## src/rtl/cc_speed_meter.sv

```systemverilog
// cc_speed_meter: counts rising edges of an asynchronous sensor over a fixed
// gate window of clock cycles and publishes the saturating count, a one-cycle
// new-sample strobe and a sticky overflow flag at each window close.
module cc_speed_meter #(
  parameter int unsigned SPEEDMETER_DATAWIDTH    = 8,
  parameter int unsigned SPEEDMETER_WINDOWWIDTH  = 24,
  parameter int unsigned SPEEDMETER_WINDOWCYCLES = 5000000
) (
  input  logic                            CC_SPEEDMETER_CLOCK_50,
  input  logic                            CC_SPEEDMETER_RESET_InHigh,
  input  logic                            CC_SPEEDMETER_enable_InHigh,
  input  logic                            CC_SPEEDMETER_sensor_In,
  output logic [SPEEDMETER_DATAWIDTH-1:0] CC_SPEEDMETER_data_OutBUS,
  output logic                            CC_SPEEDMETER_newData_OutHigh,
  output logic                            CC_SPEEDMETER_overflow_OutHigh
);

  localparam logic [SPEEDMETER_WINDOWWIDTH-1:0] WINDOW_LAST =
    SPEEDMETER_WINDOWWIDTH'(SPEEDMETER_WINDOWCYCLES - 1);
  localparam logic [SPEEDMETER_WINDOWWIDTH-1:0] WINDOW_ONE =
    SPEEDMETER_WINDOWWIDTH'(1);
  localparam logic [SPEEDMETER_DATAWIDTH-1:0] COUNT_ONE =
    SPEEDMETER_DATAWIDTH'(1);

  logic                              sensorSync1;
  logic                              sensorSync2;
  logic                              sensorHist;
  logic                              sensorEdge;

  logic [SPEEDMETER_WINDOWWIDTH-1:0] windowCount;
  logic                              windowLast;

  logic [SPEEDMETER_DATAWIDTH-1:0]   pulseCount;
  logic                              pulseSticky;
  logic                              pulseFull;

  logic [SPEEDMETER_DATAWIDTH-1:0]   closeData;
  logic                              closeOverflow;

  // Two-flop synchronizer plus history flop; runs regardless of enable so
  // re-enabling with the sensor already high does not fake an edge.
  always_ff @(posedge CC_SPEEDMETER_CLOCK_50 or posedge CC_SPEEDMETER_RESET_InHigh) begin
    if (CC_SPEEDMETER_RESET_InHigh) begin
      sensorSync1 <= 1'b0;
      sensorSync2 <= 1'b0;
      sensorHist  <= 1'b0;
    end else begin
      sensorSync1 <= CC_SPEEDMETER_sensor_In;
      sensorSync2 <= sensorSync1;
      sensorHist  <= sensorSync2;
    end
  end

  assign sensorEdge = sensorSync2 & ~sensorHist;

  // A disable in the terminal cycle suppresses the close entirely.
  assign windowLast = CC_SPEEDMETER_enable_InHigh && (windowCount == WINDOW_LAST);
  assign pulseFull  = &pulseCount;

  // Gate-window cycle counter: 0..WINDOWCYCLES-1, held at 0 while disabled.
  always_ff @(posedge CC_SPEEDMETER_CLOCK_50 or posedge CC_SPEEDMETER_RESET_InHigh) begin
    if (CC_SPEEDMETER_RESET_InHigh) begin
      windowCount <= '0;
    end else if (!CC_SPEEDMETER_enable_InHigh || windowLast) begin
      windowCount <= '0;
    end else begin
      windowCount <= windowCount + WINDOW_ONE;
    end
  end

  // Saturating pulse counter with sticky overflow; restarts at every close so
  // an edge in the terminal cycle is credited only to the closing window.
  always_ff @(posedge CC_SPEEDMETER_CLOCK_50 or posedge CC_SPEEDMETER_RESET_InHigh) begin
    if (CC_SPEEDMETER_RESET_InHigh) begin
      pulseCount  <= '0;
      pulseSticky <= 1'b0;
    end else if (!CC_SPEEDMETER_enable_InHigh || windowLast) begin
      pulseCount  <= '0;
      pulseSticky <= 1'b0;
    end else if (sensorEdge) begin
      if (pulseFull) begin
        pulseSticky <= 1'b1;
      end else begin
        pulseCount <= pulseCount + COUNT_ONE;
      end
    end
  end

  // Closing value: running count plus any edge seen in the terminal cycle.
  always_comb begin
    closeData     = pulseCount;
    closeOverflow = pulseSticky;
    if (sensorEdge) begin
      if (pulseFull) begin
        closeOverflow = 1'b1;
      end else begin
        closeData = pulseCount + COUNT_ONE;
      end
    end
  end

  // Publish register: data and overflow only move on the strobe cycle.
  always_ff @(posedge CC_SPEEDMETER_CLOCK_50 or posedge CC_SPEEDMETER_RESET_InHigh) begin
    if (CC_SPEEDMETER_RESET_InHigh) begin
      CC_SPEEDMETER_data_OutBUS      <= '0;
      CC_SPEEDMETER_newData_OutHigh  <= 1'b0;
      CC_SPEEDMETER_overflow_OutHigh <= 1'b0;
    end else begin
      CC_SPEEDMETER_newData_OutHigh <= windowLast;
      if (windowLast) begin
        CC_SPEEDMETER_data_OutBUS      <= closeData;
        CC_SPEEDMETER_overflow_OutHigh <= closeOverflow;
      end
    end
  end

endmodule
```

## config.mk

```make
export PLATFORM = asap7
export DESIGN_NAME = cc_speed_meter
export DESIGN_NICKNAME = d
export VERILOG_FILES = /design/src/rtl/cc_speed_meter.sv
export SDC_FILE = /design/constraint.sdc
export NUM_CORES = 1
export LEC_CHECK = 0
export ABC_AREA = 0
export BUFFER_PORTS_ARGS = -buffer_cell BUFx2_ASAP7_75t_R
export CORE_MARGIN = 1
export CORE_UTILIZATION = 25
export CORNER = WC
export DETAILED_ROUTE_END_ITERATION = 10
export MAX_ROUTING_LAYER = M5
export PLACE_DENSITY = 0.5
export SETUP_SLACK_MARGIN = 50.0
export SLEW_MARGIN = 20
export SYNTH_ARGS = -nofsm -noshare
export SYNTH_HDL_FRONTEND = slang
export SYNTH_SLANG_ARGS = --single-unit
```

## constraint.sdc

```tcl
# times in ps, capacitances in fF
create_clock -name CC_SPEEDMETER_CLOCK_50 -period 420 [get_ports CC_SPEEDMETER_CLOCK_50]
set_clock_uncertainty 20 [all_clocks]
set_input_delay 84 -clock CC_SPEEDMETER_CLOCK_50 [delete_from_list [all_inputs] [get_ports CC_SPEEDMETER_CLOCK_50]]
set_output_delay 84 -clock CC_SPEEDMETER_CLOCK_50 [all_outputs]
set_load 5 [all_outputs]
```

==> key figures, run 1 <==
Run
  • Max Cap Violations: 0

Worst setup path
  • CP Max Fanout: 5
  • CP max stage delay: 101 ps
  • FF-to-FF path depth: 6
  • Crit path top cell by count: OR4x1
  • CP startpoint: windowCount[6]$_DFF_PP0_
  • Critical path type: reg -> reg
  • Crit path launch type: flop
  • Crit path capture type: flop
  • Worst path depth: 6
  • Crit path DAT: 483 ps
  • FF-to-FF setup slack: -26 ps
  • FF-to-FF Start: windowCount[6]$_DFF_PP0_
  • Crit path max-delay family: simple AND/OR/NAND/NOR gates
  • Worst Path Buf+Inv: 1
  • CP cell instances: OR4x1, OR3x1, BUFx3, OR4x1, NAND2x1, AND3x2
  • Critical-path top delay cell: DFFASRHQNx1
  • Req. time, crit path: 457 ps

Floorplan
  • Area of the die: 185 um2
  • Site Rows: 42
  • Initial Util: 25.7%
  • IO Pins: 14
  • Core area: 131 um2
  • Die height: 13.6 um
  • Die W: 13.6 um

Placement
  • Final HPWL DP: 433 um
  • Number of buffers added on ports: 13
  • GP Congestion: 0.550

Synthesis
  • Syn. warnings: 1
  • Synthesized area per cell: 0.157 um2
  • Post-Syn Area: 33.7 um2
  • Seq/Total Area, Yosys: 51.8%
  • Synth unique cells: 29
  • Post-Synthesis Cells: 214
  • #FFs+latches synth: 46

Clock tree
  • TritonCTS buffer count: 5
  • Worst-Skew Late Latency: 84 ps
  • CTS clock-pin slew for the worst setup and hold paths: 43 ps
  • CTS sink count: 46
  • CTS tree: built
  • CTS Buffer Depth: 2
  • Clock root cell: BUFx4
  • H-tree lvl count: 2

STA
  • Rel. slew slack: 59.7%
  • Tmin final: 446 ps
  • Max Clk Rate: 2240 MHz
  • Post-route clock period utilization: 106%
  • Final setup vio count: 39
  • Setup slack after layout: -26.4 ps
  • Hold Slack: -0.217 ps
  • Setup_tns: -642 ps
  • RSZ-0062 raised after global routing: true
  • Final Max Slew Viols: 0
  • Tightest Pin Transition: 129 ps
  • Final hold vios: 1

Outcome
  • Failing checks: negative hold slack, negative setup slack
  • Status: complete, but fails checks

Global routing
  • Gr usage total: 5.47%
  • Largest net degree at the start of global routing: 29
  • First-pass GRT wire length: 992 um
  • Vias in the first global route: 2163
  • Grt ovf: 0

Routing
  • # DRC: 0
  • DR pass1 iterations: 4
  • Detail Route Antenna Nets: 0
  • Sum of routed wire length over all layers: 594 um
  • Avg Vias per Cell: 5.50
  • Routed wire per std cell: 1.42 um
  • DR vias: 2301
  • Initial DRC count: 27

Cells and area
  • Number of diodes: 0
  • Commonest non-fill, non-tap cell in the layout: BUFx2
  • Post-layout nets: 337
  • Most used cells in the layout excluding fill and tap cells: BUFx2 (58), DFFASRHQNx1 (46), TIEHIx1 (46)
  • Share of cells above drive strength 1: 41.0%
  • Layout area overhead: 36.0%

Power and ir drop
  • P per Cell Area: 3090 nW/um2
  • Leakage power: 523 nW
  • Final Total Pwr: 141 uW
  • Peak supply drop: 0.00126 V

Worst hold path
  • HP Class: in -> async
where the power goes:
part	internal, mW	total (mW)	switching (mW)
clock	0.0319	0.0660	0.0341
combinational	0.00492	0.0142	0.00890
sequential	0.0605	0.0611	0.000480
total	0.0973	0.141	0.0434
synthesized netlist by cell type:
cell	number	area share, %
OR3x2	1	0.30
NAND3x2	1	0.87
NOR2x1	5	1.3
AO31x2	6	4.2
OA211x2	1	0.35
XOR2x2	3	1.4
OR3x1	14	3.6
BUFx2	4	0.87
AND5x1	3	1.0
INVx1	24	3.1
OAI21x1	7	2.4
OA21x2	11	3.3
DFFASRHQNx1	46	52
AND2x2	13	3.4
OR2x2	8	2.1
TIEHIx1	1	0.13
BUFx6f	4	1.7
AND3x1	18	4.7
AND3x2	2	0.61
AO21x1	2	0.52
XNOR2x2	2	0.95
OR5x1	3	1.0
NAND2x1	17	4.4
OR4x1	7	2.1
AND4x1	3	0.91
NOR2x2	1	0.43
BUFx4f	1	0.35
AOI21x1	5	1.7
BUFx3	1	0.26
area by class of cell:
cell class                 count  area (um2)
multi-input combinational    134        15.4
sequential                    46        17.4
tie                           46        2.01
timing repair buffer          76        6.44
clock buffer                   7       0.889
clock inverter                 1      0.0875
fill                         628        85.3
tap                           84        2.45
inverter                      24        1.06
registers in the layout, summed over array words and instances, names as in the netlist:
signal	flops
sensorSync1	1
sensorHist	1
CC_SPEEDMETER_overflow_OutHigh	1
sensorSync2	1
windowCount	24
CC_SPEEDMETER_newData_OutHigh	1
pulseCount	8
CC_SPEEDMETER_data_OutBUS	8
pulseSticky	1
logic make-up after synthesis:
| group | after synthesis | share of synthesized area (%) |
|---|---|---|
| AND/OR/NAND/NOR | 96 | 26.8 |
| flip-flops | 46 | 51.8 |
| buffers and inverters | 34 | 6.33 |
| AO/OA/AOI/OAI | 32 | 12.5 |
| XOR/XNOR | 5 | 2.38 |
| other | 1 | 0.130 |
timing repair:
| action | CTS | global route |
|---|---|---|
| endpoints found under the setup margin | 39 | 43 |
| hold buffers | 1 | 1 |
| hold endpoints to repair | 1 | 1 |
| setup buffers | 5 | 3 |
| gates cloned | 2 | 0 |
| gates resized for setup | 3 | 11 |
| pin swaps | 11 | 13 |
metrics by stage:
| stage | util (%) | area (um2) | std cells | setup slack, ps | hold WS [ps] |
|---|---|---|---|---|---|
| detailed placement | 33.0 | 43.2 | 398 | -34.6 | 48.3 |
| global placement | 33.0 | 43.2 | 398 | -33.3 | 48.7 |
| CTS | 34.4 | 45.1 | 414 | -31.5 | 0.364 |
| floorplan | - | 36.8 | 259 | -57.3 | 45.1 |
| global route | 34.9 | 45.8 | 418 | -33.5 | 0.950 |
| finish | 34.9 | 45.8 | 418 | -26.4 | -0.217 |
layer usage:
layer | GRT usage, % | vias to the layer above | routed length, um
M2 | 9.90 | 1309 | 258
M1 | - | 912 | -
M6 | - | 0 | 0
M7 | - | - | 0
M3 | 8.13 | 67 | 293
M4 | 1.52 | 13 | 34
M5 | 0.942 | 0 | 8
worst paths after layout:
path                                                       end
worst max-delay path                 windowCount[17]$_DFF_PP0_
worst min-delay path                     sensorSync2$_DFF_PP0_
worst max register to register       windowCount[17]$_DFF_PP0_
worst min register to register           sensorSync2$_DFF_PP0_
max in group asynchronous            windowCount[17]$_DFF_PP0_
min in group CC_SPEEDMETER_CLOCK_50   windowCount[5]$_DFF_PP0_
No activity file was read; power rests on OpenSTA's default activity.
==> inputs of run 2 (changes only) <==
--- a/config.mk
+++ b/config.mk
@@ -9,9 +9,9 @@
 export BUFFER_PORTS_ARGS = -buffer_cell BUFx2_ASAP7_75t_R
 export CORE_MARGIN = 1
-export CORE_UTILIZATION = 25
+export CORE_UTILIZATION = 55
 export CORNER = WC
 export DETAILED_ROUTE_END_ITERATION = 10
 export MAX_ROUTING_LAYER = M5
-export PLACE_DENSITY = 0.5
+export PLACE_DENSITY = 0.85
 export SETUP_SLACK_MARGIN = 50.0
 export SLEW_MARGIN = 20
==> constraint.sdc (replaced) <==
# times in ps, capacitances in fF
create_clock -name CC_SPEEDMETER_CLOCK_50 -period 420 [get_ports CC_SPEEDMETER_CLOCK_50]
set_clock_uncertainty 20 [all_clocks]
set_input_delay 42 -clock CC_SPEEDMETER_CLOCK_50 [delete_from_list [all_inputs] [get_ports CC_SPEEDMETER_CLOCK_50]]
set_output_delay 42 -clock CC_SPEEDMETER_CLOCK_50 [all_outputs]
set_load 5 [all_outputs]
==> key figures, run 2 (same netlist as run 1, synthesis figures left out) <==
Cells and area
  • Commonest non-fill, non-tap cell in the layout: BUFx2
  • Number of diodes: 0
  • Most flop-heavy register: windowCount
  • Layout area overhead: 29.9%
  • Share of cells above drive strength 1: 40.2%
  • Most used cells in the layout excluding fill and tap cells: BUFx2 (61), DFFASRHQNx1 (46), TIEHIx1 (46)
  • Largest registers: windowCount x24, CC_SPEEDMETER_data_OutBUS x8, pulseCount x8
  • Max reg flops: 24
  • Post-layout nets: 331
  • Post-Layout Inst Area: 43.7 um2

Clock tree
  • Worst-Skew Late Latency: 83 ps
  • Clock root cell: BUFx2
  • CTS sink count: 46
  • CTS clock-pin slew for the worst setup and hold paths: 67 ps
  • CTS Buffer Depth: 2
  • CTS tree: built
  • H-tree lvl count: 2
  • TritonCTS buffer count: 5

Worst setup path
  • Crit path launch type: flop
  • FF-to-FF Start: windowCount[5]$_DFF_PP0_
  • CP max stage delay: 107 ps
  • Req. time, crit path: 455 ps
  • CP cell instances: OR4x1, OR3x1, BUFx6f, OR4x1, NAND2x1, AND3x2
  • Crit path DAT: 498 ps
  • Critical-path top delay cell: DFFASRHQNx1
  • FF-to-FF setup slack: -42 ps
  • FF-to-FF path depth: 6
  • Critical path type: reg -> reg
  • Crit path capture type: flop
  • Crit path top cell by count: OR4x1
  • R2R Path End: windowCount[14]$_DFF_PP0_
  • CP Max Fanout: 7

Placement
  • Final HPWL DP: 434 um
  • GP Congestion: 0.581
  • Number of buffers added on ports: 13
  • Placed Instance Area: 41.8 um2

Global routing
  • First-pass GRT wire length: 1030 um
  • Grt ovf: 0
  • Vias in the first global route: 2237
  • Gr usage total: 10.6%
  • Largest net degree at the start of global routing: 25

Floorplan
  • IO Pins: 14
  • Die W: 9.82 um
  • Initial Util: 57.2%
  • Core area: 58.8 um2
  • Site Rows: 28
  • Die height: 9.82 um
  • Area of the die: 96.5 um2

STA
  • Setup slack after layout: -42.0 ps
  • Tightest Pin Transition: 152 ps
  • Setup_tns: -838 ps
  • Final hold vios: 0
  • Max Clk Rate: 2160 MHz
  • Post-route clock period utilization: 110%
  • Final setup vio count: 39
  • RSZ-0062 raised after global routing: true
  • Rel. slew slack: 52.6%
  • Tmin final: 462 ps
  • Final Max Slew Viols: 0

Routing
  • Sum of routed wire length over all layers: 608 um
  • Avg Vias per Cell: 6.10
  • DR pass1 iterations: 4
  • Detail Route Antenna Nets: 0
  • Initial DRC count: 49
  • Routed wire per std cell: 1.58 um
  • DR vias: 2344
  • # DRC: 0

Power and ir drop
  • Peak supply drop: 0.00138 V
  • Leakage power: 484 nW
  • P per Cell Area: 2850 nW/um2
  • Final Total Pwr: 125 uW

Outcome
  • Failing checks: negative setup slack
  • Status: complete, but fails checks

Run
  • Max Cap Violations: 0

Worst hold path
  • HP Class: in -> async
## run 2: cell count changes in the layout (fill, tap and decap cells not counted), sizes merged
cell / previous run / this run
BUF: 83 / 76
INV: 25 / 26
## run 2: critical path, delay by kind of cell, from the launching register on
| family | cells | cell delay, ps |
|---|---|---|
| buffers and inverters | 1 | 41 |
| DFF | 1 | 107 |
| and+or+nand+nor | 5 | 265 |
## run 2: timing repair
item / 4_1_cts / 5_1_grt
pin swaps: 7 / 6
gates cloned: 2 / 1
setup buffers: 0 / 2
gates resized for setup: 6 / 8
hold endpoints to repair: 25 / 1
hold buffers: 6 / 1
setup endpoints to repair: 40 / 40
## run 2: worst max path at each step
| stage | start | to | slack, ps | cells past startpoint |
|---|---|---|---|---|
| floorplan | windowCount[0]$_DFF_PP0_ | windowCount[14]$_DFF_PP0_ | -57 | 7 |
| global placement | windowCount[7]$_DFF_PP0_ | windowCount[14]$_DFF_PP0_ | -16 | 6 |
| global route | windowCount[4]$_DFF_PP0_ | windowCount[17]$_DFF_PP0_ | -48 | 6 |
| finish | windowCount[5]$_DFF_PP0_ | windowCount[14]$_DFF_PP0_ | -42 | 6 |
| detailed placement | windowCount[7]$_DFF_PP0_ | windowCount[14]$_DFF_PP0_ | -28 | 6 |
| CTS | windowCount[5]$_DFF_PP0_ | windowCount[14]$_DFF_PP0_ | -39 | 6 |
## run 2: power by group
group	switching [mW]	internal, mW
Clock	0.0321	0.0176
Combinational	0.00880	0.00473
Sequential	0.000557	0.0604
Total	0.0414	0.0828
## run 2: layer usage
| metal | vias up | wire length [um] | GRT usage (%) | share of wire, % |
|---|---|---|---|---|
| M1 | 900 | - | - | - |
| M2 | 1319 | 219 | 18.0 | 36 |
| M3 | 113 | 334 | 17.6 | 55 |
| M4 | 12 | 45 | 1.91 | 7.4 |
| M5 | 0 | 9 | 1.82 | 1.5 |
| M6 | 0 | 0 | - | 0 |
| M7 | - | 0 | - | 0 |
## run 2: layout make-up
cell class / instances / area [um2]
clock buffers: 6 / 0.539
clock inverters: 2 / 0.146
fillers: 264 / 15.1
inverters: 24 / 1.08
multi-input cells: 134 / 15.1
flip-flops and latches: 46 / 17.4
well taps: 56 / 1.63
tie cells: 46 / 2.01
repair buffers: 70 / 5.74
## run 2: metrics by stage
stage / utilization, % / std cells / hold slack, ps / setup slack [ps]
floorplan: - / 259 / 3.14 / -57.3
detailed placement: 71.1 / 364 / 29.1 / -27.5
CTS: 73.6 / 380 / 3.52 / -38.5
finish: 74.4 / 384 / 14.6 / -42.0
global placement: 71.1 / 364 / 28.9 / -16.0
global route: 74.4 / 384 / 14.6 / -47.7
==> inputs of run 3 (changes only) <==
Settings changed: GPL_TIMING_DRIVEN from default to 0.
==> key figures, run 3 (same netlist as run 1, synthesis figures left out) <==
STA
  • Final Max Slew Viols: 0
  • Final setup vio count: 38
  • Max Clk Rate: 2090 MHz
  • Rel. slew slack: 67.5%
  • Post-route clock period utilization: 114%
  • Tmin final: 479 ps
  • RSZ-0062 raised after global routing: true
  • Final hold vios: 0
  • Tightest Pin Transition: 104 ps
  • Setup slack after layout: -59.1 ps
  • Setup_tns: -1149 ps

Placement
  • GP Congestion: 0.577
  • Final HPWL DP: 376 um
  • Pre-CTS setup slack: -77.5 ps
  • Number of buffers added on ports: 13

Routing
  • Routed wire per std cell: 1.59 um
  • # DRC: 0
  • Initial DRC count: 61
  • Sum of routed wire length over all layers: 598 um
  • M3 wire len: 305 um
  • DR vias: 2371
  • DR pass1 iterations: 4
  • Avg Vias per Cell: 6.29
  • Detail Route Antenna Nets: 0
  • Top Metal Used: M5
  • M2 Wirelength: 223 um
  • Length of routed M4 wiring: 61 um

Worst setup path
  • FF-to-FF setup slack: -59 ps
  • Worst path depth: 7
  • CP Max Fanout: 6
  • Critical path type: reg -> reg
  • FF-to-FF path depth: 7
  • Crit path DAT: 514 ps
  • R2R Path End: windowCount[14]$_DFF_PP0_
  • Critical-path top delay cell: DFFASRHQNx1
  • CP max stage delay: 105 ps
  • Crit path capture type: flop
  • FF-to-FF Start: windowCount[3]$_DFF_PP0_
  • CP cell instances: OR4x1, BUFx6f, OR3x1, BUFx6f, OR4x1, NAND2x1, AND3x2
  • Worst Path Buf+Inv: 2
  • Req. time, crit path: 455 ps
  • Crit path max-delay family: simple AND/OR/NAND/NOR gates
  • Crit path launch type: flop

Worst hold path
  • HP Class: in -> async

Clock tree
  • CTS clock-pin slew for the worst setup and hold paths: 59 ps
  • Clock root cell: BUFx2
  • CTS tree: built
  • Worst-Skew Late Latency: 80 ps
  • CTS sink count: 46
  • H-tree lvl count: 2
  • CTS Buffer Depth: 2
  • TritonCTS buffer count: 5

Floorplan
  • IO Pins: 14
  • Core area: 58.8 um2
  • Site Rows: 28
  • Die height: 9.82 um
  • Area of the die: 96.5 um2
  • Initial Util: 57.2%
  • Die W: 9.82 um

Cells and area
  • Layout area overhead: 31.4%
  • Most used cells in the layout excluding fill and tap cells: BUFx2 (52), DFFASRHQNx1 (46), TIEHIx1 (46)
  • Post-layout nets: 325
  • Number of diodes: 0
  • Most flop-heavy register: windowCount
  • Share of cells above drive strength 1: 38.9%
  • Largest registers: windowCount x24, CC_SPEEDMETER_data_OutBUS x8, pulseCount x8
  • # fillers: 254
  • Max reg flops: 24
  • Commonest non-fill, non-tap cell in the layout: BUFx2

Global routing
  • Vias in the first global route: 2157
  • Grt ovf: 0
  • First-pass GRT wire length: 971 um
  • Largest net degree at the start of global routing: 26
  • Gr usage total: 9.97%

Power and ir drop
  • Power share of the sequential group: 51.4%
  • Switching part of the total: 32.6%
  • Final Total Pwr: 119 uW
  • Net switching power: 38.9 uW
  • P per Cell Area: 2690 nW/um2
  • Logic pwr share: 13.0%
  • Clock share of power: 35.5%
  • Leakage power: 501 nW
  • P_int: 79.8 uW
  • Peak supply drop: 0.00129 V

Outcome
  • Status: complete, but fails checks
  • Failing checks: negative setup slack

Run
  • Max Cap Violations: 0
[run 3: worst reg2reg max path, stage delays in order, from the launching register on]
cell         delay, ps
DFFASRHQNx1        105
OR4x1               69
BUFx6f              32
OR3x1               56
BUFx6f              37
OR4x1               66
NAND2x1             26
AND3x2              43
[run 3: worst max-delay path by stage]
stage | from | endpoint
2_1_floorplan | windowCount[0]$_DFF_PP0_ | windowCount[14]$_DFF_PP0_
3_3_place_gp | windowCount[0]$_DFF_PP0_ | windowCount[14]$_DFF_PP0_
3_5_place_dp | windowCount[0]$_DFF_PP0_ | windowCount[17]$_DFF_PP0_
4_1_cts | windowCount[0]$_DFF_PP0_ | windowCount[17]$_DFF_PP0_
5_1_grt | windowCount[3]$_DFF_PP0_ | windowCount[14]$_DFF_PP0_
6_report | windowCount[3]$_DFF_PP0_ | windowCount[14]$_DFF_PP0_
[run 3: metrics by stage]
stage                     instances  area, um2  hold WS, ps  util [%]
after floorplan                 259       36.8         3.14         -
after global placement          328       39.4         28.8      66.9
after detailed placement        329       39.7         29.3      67.5
after CTS                       368       43.0        0.787      73.2
after global routing            377       44.2         3.86      75.2
final                           377       44.2         7.81      75.2
[run 3: timing repair]
action	in CTS	in global routing
setup buffers	25	7
resized for setup	12	12
hold buffers	5	0
hold endpoints to repair	22	0
setup endpoints to repair	39	39
cloned	2	2
pin swaps	17	13
[run 3: layout make-up]
type	instances	area [um2]	share of cell area (%)
timing repair buffer	54	4.78	10.8
tap	56	1.63	3.69
sequential	46	17.4	39.4
inverter	24	1.08	2.44
clock buffer	7	0.510	1.15
tie	46	2.01	4.55
multi-input combinational	134	15.3	34.7
buffer	10	1.44	3.26
[run 3: routing by layer]
metal	up-vias	global-route usage (%)
M7	-	-
M6	0	-
M5	0	1.82
M4	10	1.75
M3	144	15.6
M2	1331	18.2
M1	886	-
[run 3: power by group through the flow]
stage               registers, mW  clock network, mW  logic [mW]
finish                     0.0613             0.0423      0.0155
floorplan                  0.0637                  0     0.00922
detailed placement         0.0638                  0      0.0117
CTS                        0.0613             0.0429      0.0135
global placement           0.0638                  0      0.0107
global route               0.0614             0.0457      0.0164
